<file path="src/rtl/seq_divider.sv">
// Restoring shift-and-subtract divider, one quotient bit per clock, start/done handshake.
// Define SEQ_DIVIDER_SIGNED_EN to add the is_signed port and signed (RISC-V M) semantics.
module seq_divider #(
  parameter int WIDTH = 32
) (
  input  logic             clk,
  input  logic             reset,
  input  logic             start,
  input  logic [WIDTH-1:0] dividend,
  input  logic [WIDTH-1:0] divisor,
`ifdef SEQ_DIVIDER_SIGNED_EN
  input  logic             is_signed,
`endif
  output logic             busy,
  output logic             done,
  output logic [WIDTH-1:0] quotient,
  output logic [WIDTH-1:0] remainder,
  output logic             div_by_zero
);

  // state  | meaning
  // S_IDLE | waiting for start
  // S_RUN  | iterating, one quotient bit per clock
  // S_DONE | results valid, done pulse; start here is accepted

  localparam int CW = $clog2(WIDTH + 1);

  typedef enum logic [1:0] {S_IDLE, S_RUN, S_DONE} state_t;

  state_t state, state_nxt;

  logic [WIDTH-1:0] rem_r, dvd_r, dsr_r;
  logic [CW-1:0]    cnt;
  logic             neg_q, neg_r;

  logic             accept, dsr_zero, last;
  logic             sgn_a, sgn_b;
  logic [WIDTH-1:0] mag_a, mag_b;
  logic [WIDTH:0]   shifted, trial;
  logic             qbit;
  logic [WIDTH-1:0] rem_nxt, dvd_nxt, q_fin, r_fin;

  assign accept   = start && (state != S_RUN);
  assign dsr_zero = (divisor == '0);
  assign last     = (cnt == CW'(1));

`ifdef SEQ_DIVIDER_SIGNED_EN
  assign sgn_a = is_signed & dividend[WIDTH-1];
  assign sgn_b = is_signed & divisor[WIDTH-1];
`else
  assign sgn_a = 1'b0;
  assign sgn_b = 1'b0;
`endif

  // Most-negative / -1 falls out naturally: magnitude quotient is 2^(WIDTH-1), signs agree.
  assign mag_a = sgn_a ? (~dividend + 1'b1) : dividend;
  assign mag_b = sgn_b ? (~divisor + 1'b1) : divisor;

  // rem < divisor always, so the trial fits in WIDTH+1 bits and its MSB is the sign.
  assign shifted = {rem_r, dvd_r[WIDTH-1]};
  assign trial   = shifted - {1'b0, dsr_r};
  assign qbit    = ~trial[WIDTH];
  assign rem_nxt = qbit ? trial[WIDTH-1:0] : shifted[WIDTH-1:0];
  assign dvd_nxt = {dvd_r[WIDTH-2:0], qbit};
  assign q_fin   = neg_q ? (~dvd_nxt + 1'b1) : dvd_nxt;
  assign r_fin   = neg_r ? (~rem_nxt + 1'b1) : rem_nxt;

  always_ff @(posedge clk) begin
    if (reset) state <= S_IDLE;
    else       state <= state_nxt;
  end

  always_comb begin
    state_nxt = state;
    case (state)
      S_IDLE, S_DONE: begin
        if (accept) state_nxt = dsr_zero ? S_DONE : S_RUN;
        else        state_nxt = S_IDLE;
      end
      S_RUN:   if (last) state_nxt = S_DONE;
      default: state_nxt = S_IDLE;
    endcase
  end

  always_comb begin
    busy = (state == S_RUN);
    done = (state == S_DONE);
  end

  always_ff @(posedge clk) begin
    if (reset) begin
      rem_r       <= '0;
      dvd_r       <= '0;
      dsr_r       <= '0;
      cnt         <= '0;
      neg_q       <= 1'b0;
      neg_r       <= 1'b0;
      quotient    <= '0;
      remainder   <= '0;
      div_by_zero <= 1'b0;
    end else if (accept) begin
      if (dsr_zero) begin
        quotient    <= '1;
        remainder   <= dividend;
        div_by_zero <= 1'b1;
      end else begin
        quotient    <= '0;
        remainder   <= '0;
        div_by_zero <= 1'b0;
        rem_r       <= '0;
        dvd_r       <= mag_a;
        dsr_r       <= mag_b;
        cnt         <= CW'(WIDTH);
        neg_q       <= sgn_a ^ sgn_b;
        neg_r       <= sgn_a;
      end
    end else if (state == S_RUN) begin
      rem_r <= rem_nxt;
      dvd_r <= dvd_nxt;
      cnt   <= cnt - 1'b1;
      if (last) begin
        quotient  <= q_fin;
        remainder <= r_fin;
      end
    end
  end

endmodule

</file>
<file path="config.mk">
export PLATFORM = asap7
export DESIGN_NAME = seq_divider
export DESIGN_NICKNAME = d
export VERILOG_FILES = /design/src/rtl/seq_divider.sv
export SDC_FILE = /design/constraint.sdc
export NUM_CORES = 1
export LEC_CHECK = 0
export BUFFER_PORTS_ARGS = -buffer_cell BUFx4_ASAP7_75t_R
export CAP_MARGIN = 20
export CORE_ASPECT_RATIO = 0.75
export CORE_MARGIN = 1.5
export CORE_UTILIZATION = 60
export CORNER = WC
export DETAILED_ROUTE_END_ITERATION = 8
export PLACE_DENSITY = 0.89
export REMOVE_ABC_BUFFERS = 1
export SYNTH_ARGS = -nofsm -noshare
export SYNTH_HDL_FRONTEND = slang
export SYNTH_SLANG_ARGS = --single-unit
</file>
<file path="constraint.sdc">
# times in ps, capacitances in fF
create_clock -name clk -period 680 [get_ports clk]
set_input_delay 68 -clock clk [delete_from_list [all_inputs] [get_ports clk]]
set_output_delay 68 -clock clk [all_outputs]
set_load 1 [all_outputs]
</file>
==> results of run 1 <==
## layer usage
| metal | GRT usage, % | wire length (µm) |
|---|---|---|
| M6 | 0 | 3 |
| M7 | 0 | 0 |
| M2 | 29.2 | 1390 |
| M3 | 21.1 | 1670 |
| M4 | 4.07 | 603 |
| M5 | 2.55 | 102 |
## placed cells by master, fill, tap and decap left out, types with 22 or more instances in the layout
master    Yosys  final
XNOR2x2      49     49
AND3x1       26     26
AOI211x1     56     56
BUFx4         0    134
AO21x1       77     77
DFFHQNx1    169    169
XNOR2x1      22     22
NAND2x1      80     80
NOR2x1       31     31
AO221x1      28     28
AO32x1       32     32
BUFx2       142     56
INVx1       142    141
AND2x2       78     78
OA211x2     104    104
OA21x2       54     54
OR3x1        36     36
## through the flow
step | instances | utilization [%] | cell area [µm²]
3_5_place_dp | 1427 | 64.5 | 172
5_1_grt | 1480 | 67.8 | 181
6_report | 1480 | 67.8 | 181
2_1_floorplan | 1141 | - | 151
3_3_place_gp | 1427 | 64.5 | 172
4_1_cts | 1471 | 67.4 | 180
## logic make-up after synthesis
family                     count (synthesis)
AOI/OAI and AO/OA                        437
xor gates and xnor gates                  77
adders and majority gates                 10
buffers and inverters                    306
DFF                                      169
and+or+nand+nor                          300
## layout make-up
cell class	count	area, µm²
multi-input cells	824	95.5
fillers	1246	86.0
flip-flops and latches	169	49.3
repair buffers	203	19.4
inverters	148	6.60
clock buffers	19	4.24
well taps	104	3.03
clock inverters	13	2.78
## registers in the layout, summed over array words and instances, names as in the netlist
name and count:
div_by_zero 1, rem_r 32, quotient 32, cnt 6, state 2, dsr_r 32
remainder 32, dvd_r 32
## where the power goes
part | total [mW] | switching, mW | internal, mW
Combinational | 0.171 | 0.0821 | 0.0871
Clock | 0.217 | 0.102 | 0.115
Sequential | 0.272 | 0.0155 | 0.256
## cell usage after synthesis, drive strengths merged (2+ instances only)
cell    number
DFFHQN     169
BUF        158
INV        148
OA211      104
NAND2       80
AND2        79
AO21        77
XNOR2       71
AOI211      56
OA21        54
OR3         36
AO32        32
NOR2        32
AO221       28
AND3        26
OR2         21
OAI22       20
AOI21       16
AND4        13
AO22        13
OAI21       11
MAJ          9
OA22         9
OR4          7
XOR2         6
AO31         5
AOI22        5
AO211        3
NAND3        3
OR5          2
## worst max path at each step
| stage | to | depth (start not counted) | slack, ps | start |
|---|---|---|---|---|
| 2_1_floorplan | remainder[30] | 8 | -345 | state[0] |
| 3_3_place_gp | remainder[4] | 13 | 31 | dsr_r[0] |
| 3_5_place_dp | rem_r[3] | 14 | 20 | dsr_r[0] |
| 4_1_cts | rem_r[6] | 14 | 11 | dsr_r[0] |
| 5_1_grt | rem_r[20] | 13 | -3 | dsr_r[0] |
| 6_report | rem_r[23] | 13 | 16 | dsr_r[0] |
## worst max-delay path, delay by kind of cell, from the launching register on
kind / cells / cell delay (ps)
AO/OA/AOI/OAI: 6 / 279
AND/OR/NAND/NOR: 3 / 117
adder cells (fa/ha/maj): 2 / 101
flip-flops: 1 / 83
buffers and inverters: 2 / 70
## what timing repair did
action,4_1_cts,5_1_grt
endpoints found under the hold margin,13,5
setup endpoints to repair,0,22
gates resized for setup,0,4
hold buffers,12,5
setup buffers,0,4
==> out/qor.txt, run 1 <==
Simple-gate portion of the synthesized area: 16.5%
Crit Path Class: flop to flop
Cell repeated most along the worst path: OA211x2
DR iter-0 viols: 358
Starting Density: 61.3%
Gpl congestion: 0.605
Slew @ Worst Pin: 253 ps
DRC violations left: 0
1st-pass router iterations: 6
DP HPWL: 2810 µm
CP Launch Type: flop
Worst setup margin: 16.3 ps
Post-synthesis compound-gate area fraction: 33.3%
Worst Path Arrival: 781 ps
DIE HEIGHT: 17.3 µm
Via/cell ratio: 8.42
Post-synthesis sequential area ratio: 30.1%
Worst Path Max Fanout: 17
Top-area cell type share of the netlist area: 30.1%
Routed Antenna Nets: 0
CTS tree: done
Total I/O pin count: 134
Hold Path Cell Cnt: 2
Hold endpoint: dsr_r[31]
Max Root-Sink Buffers: 2
Ratio of cells with drive above 1 in the final layout: 42.6%
Clock skew: 10.7 ps
Distinct cells, synth: 45
Grt ovf: 0
Flops & latches, synth: 169
Area contributors post-synth: DFFHQNx1 30%, OA211x2 7.4%, BUFx2 6.3%, AOI211x1 6.0%, XNOR2x2 4.8%
Post-synth top area cell: DFFHQNx1
H-tree depth: 4
Via count: 12462
Core footprint: 267 µm²
Area growth from synthesis to layout: 10.5%
Hold Crit Class: input port to flop
Largest family of logic cells by synthesized area: compound AO/OA/AOI/OAI gates
Final Hold Violating Endpoints: 0
Post-synth top flop: DFFHQNx1
Peak supply drop: 1.69 mV
R2r startpoint: dsr_r[0]
RSZ-0062 raised after global routing: yes
Gr usage total: 11.6%
TritonCTS Buffers: 17
Largest net degree at the start of global routing: 67
Syn Inst Count: 1299
Critical Path End Type: flop
Tmin final: 664 ps
Highest-delay cell along the critical path: DFFHQNx1
Final hold slack: 6.99 ps
Peak Freq: 1510 MHz
Drt total wl: 3770 µm
Status: finished clean
Max Transition Viols Final: 0
CP required: 798 ps
R2R depth: 13
Max Cap Viol: 0
Worst-path cell chain: INVx1 -> AND2x2 -> FAx1 -> MAJx2 -> OA211x2 -> OAI21x1 -> AOI21x1 -> OA211x2 -> AO211x2 -> BUFx6f -> AND2x4 -> OR3x1 -> OA211x2
Avg Cell Area, Syn: 0.126 µm²
Site row count: 52
Average wire per standard cell: 2.54 µm
R2r endpoint: rem_r[23]
First-pass GRT wire length: 5760 µm
Synth warn: 1
Post-synthesis adder-cell area fraction: 0.846%
Async S/R FF share, synth: 0%
XOR/XNOR share of the synthesized area: 7.74%
PD cells: 3650 nW/µm²
Clock-pin slew on the worst setup and hold paths: 28 ps
# setup viols final: 0
Final net count: 1431
Clk root buf: BUFx4
Post-Syn Area: 164 µm²
Pre-CTS WS: 19.8 ps
Power, Total: 0.660 mW
CTS sink cnt: 169
Chip Width: 22.1 µm
Relative slew slack: 20.8%
Static Leak: 2410 nW
ANT cells: 0
Crit path largest cell delay: 83 ps
R2r setup slk: 16 ps
Period utilisation layout: 97.6%
Vias in the first global route: 10933
Clk Latency, worst-skew pair: 130 ps
Setup TNS: 0 ps
Port bufs: 133
Die area: 382 µm²
HP Start: divisor[31]
No activity file was read; power rests on OpenSTA's default activity.
==> run 2, diff against run 1 <==
CORE_UTILIZATION = 30   (was 60)
PLACE_DENSITY = 0.54   (was 0.89)
==> run 2 against run 1 <==
Compared with the run above:
- clock power is 24% higher
- register-to-register slack improved by 3 ps
- worst hold slack better by 5.8 ps
- maximum frequency rose by 0.43%
- critical endpoint is now rem_r[3]
- largest power group unchanged
==> out/qor.txt, run 2 (synthesis results as in run 1) <==
Largest net degree at the start of global routing: 50 (-25%)
Worst Path Arrival: 748 ps (-33 ps)
Period utilisation layout: 97.2% (-0.42 points)
Routed Antenna Nets: 0 (unchanged)
Clock skew: 10.4 ps (-0.311 ps)
Drt total wl: 4440 µm (+18%)
Final hold slack: 12.8 ps (+5.80 ps)
Final instance area: 184 µm² (+1.6%)
Hold Path Cell Cnt: 2 (unchanged)
Die area: 696 µm² (+82%)
Max Transition Viols Final: 0 (unchanged)
PD cells: 3890 nW/µm² (+6.6%)
Tmin final: 661 ps (-2.85 ps)
# setup viols final: 0 (unchanged)
Relative slew slack: 34.5% (+14 points)
Worst-path cell chain: INVx1 -> AND2x2 -> FAx1 -> MAJx2 -> OA211x2 -> OAI21x1 -> AOI21x1 -> OA211x2 -> AO211x2 -> BUFx6f -> BUFx2 -> AOI211x1 -> AOI211x1 -> NOR2x1
Status: finished clean
Final net count: 1416 (-1.0%)
First-pass GRT wire length: 6450 µm (+12%)
Critical path startpoint: dsr_r[0]
Highest-delay cell along the critical path: DFFHQNx1
Core footprint: 538 µm² (+100%)
DIE HEIGHT: 23.2 µm (+34%)
CP Launch Type: flop
CP required: 767 ps (-30 ps)
Max Root-Sink Buffers: 2 (unchanged)
Most common cell after layout, fill and taps aside: DFFHQNx1
DRC violations left: 0 (unchanged)
R2r endpoint: rem_r[3]
RSZ-0062 raised after global routing: yes
Site row count: 74 (+42%)
Worst Path Max Fanout: 27 (+10)
Grt ovf: 0 (unchanged)
M4 routed WL: 383 µm (-36%)
Max Cap Viol: 0 (unchanged)
DP HPWL: 3390 µm (+21%)
DP Area: 175 µm² (+1.5%)
Leading cell types in the layout, fill and taps excluded: 169 x DFFHQNx1, 141 x INVx1, 133 x BUFx4, 104 x OA211x2, 80 x NAND2x1
Total I/O pin count: 134 (unchanged)
Average wire per standard cell: 2.87 µm (+13%)
CTS tree: done
Port bufs: 133 (unchanged)
Hold Crit Class: input port to flop
Hold endpoint: dsr_r[16]
# placed instances: 1510 (+5.8%)
Static Leak: 2430 nW (+0.76%)
Clk root buf: BUFx8
Via count: 12157 (-2.4%)
Peak Freq: 1510 MHz (+0.43%)
Starting Density: 30.4% (-31 points)
DR iter-0 viols: 278 (-22%)
Gr usage total: 7.52% (-4.1 points)
DR WL M3: 1830 µm (+9.9%)
TritonCTS Buffers: 17 (unchanged)
Clk Latency, worst-skew pair: 118 ps (-12 ps)
ANT cells: 0 (unchanged)
Storage cell area: 49.3 µm² (unchanged)
Clock-pin slew on the worst setup and hold paths: 22 ps (-6 ps)
R2r setup slk: 19 ps (+3 ps)
H-tree depth: 4 (unchanged)
Multi-input logic area: 95.5 µm² (unchanged)
M2 Routed Length: 2090 µm (+51%)
Crit path largest cell delay: 80 ps (-3 ps)
Area growth from synthesis to layout: 12.2%
Ratio of cells with drive above 1 in the final layout: 42.0% (-0.63 points)
R2r startpoint: dsr_r[0]
Slew @ Worst Pin: 210 ps (-43.7 ps)
Crit Path Class: flop to flop
CTS sink cnt: 169 (unchanged)
HP Start: divisor[16]
Filler cell count in the final layout: 2503 (+100%)
Post-CTS sizing: 0 (unchanged)
1st-pass router iterations: 4 (-2)
Via/cell ratio: 7.86 (-6.7%)
Final Hold Violating Endpoints: 0 (unchanged)
Vias in the first global route: 10673 (-2.4%)
Fin cells: 1547 (+4.5%)
R2R depth: 14 (+1)
Chip Width: 30.0 µm (+36%)
Gpl congestion: 0.584 (-3.4%)
Peak supply drop: 2.04 mV (+20%)
Critical Path End Type: flop
-- run 2: worst max-delay path: cells and delay by family, from the launching register on --
kind                     cells  cell delay, ps
AO/OA/AOI/OAI                7             271
buffers and inverters        3             114
adder cells (fa/ha/maj)      2             101
flip-flops                   1              80
AND/OR/NAND/NOR              2              57
-- run 2: cell type report --
type / count / area share [%]
Timing Repair Buffer: 188 / 9.97
Inverter: 148 / 3.60
Clock buffer: 20 / 3.15
Sequential cell: 169 / 26.8
Multi-Input combinational cell: 824 / 52.0
Clock inverter: 12 / 1.54
Tap cell: 186 / 2.95
-- run 2: power breakdown --
part,internal (mW),switching [mW]
Sequential,0.257,0.0155
Combinational,0.0865,0.0832
Clock,0.154,0.116
Total,0.497,0.215
-- run 2: layer usage --
layer / track usage [%] / part of all wire [%]
M3: 12.8 / 41
M6: 0 / 0
M4: 2.56 / 8.6
M2: 19.8 / 47
M7: 0 / 0
M5: 1.76 / 2.9
-- run 2: worst max path at each step --
stage / slack [ps] / endpoint / cells past startpoint
2_1_floorplan: -345 / remainder[30] / 8
3_3_place_gp: 31 / rem_r[9] / 13
3_5_place_dp: 23 / rem_r[27] / 13
4_1_cts: 13 / rem_r[14] / 13
5_1_grt: -3 / rem_r[3] / 14
6_report: 19 / rem_r[3] / 14
-- run 2: timing repair --
item	4_1_cts	5_1_grt
hold buffers	2	0
endpoints found under the setup margin	0	20
endpoints found under the hold margin	2	0
setup buffers	0	3
-- run 2: metrics by stage --
stage	power (mW)	setup TNS [ps]	setup slack [ps]	utilization, %
floorplan	0.405	-31440	-345	-
global route	0.735	-3.26	-3.26	34.1
global placement	0.451	0	30.8	32.5
CTS	0.717	0	13.4	34.1
detailed placement	0.451	0	22.8	32.5
finish	0.714	0	19.2	34.1
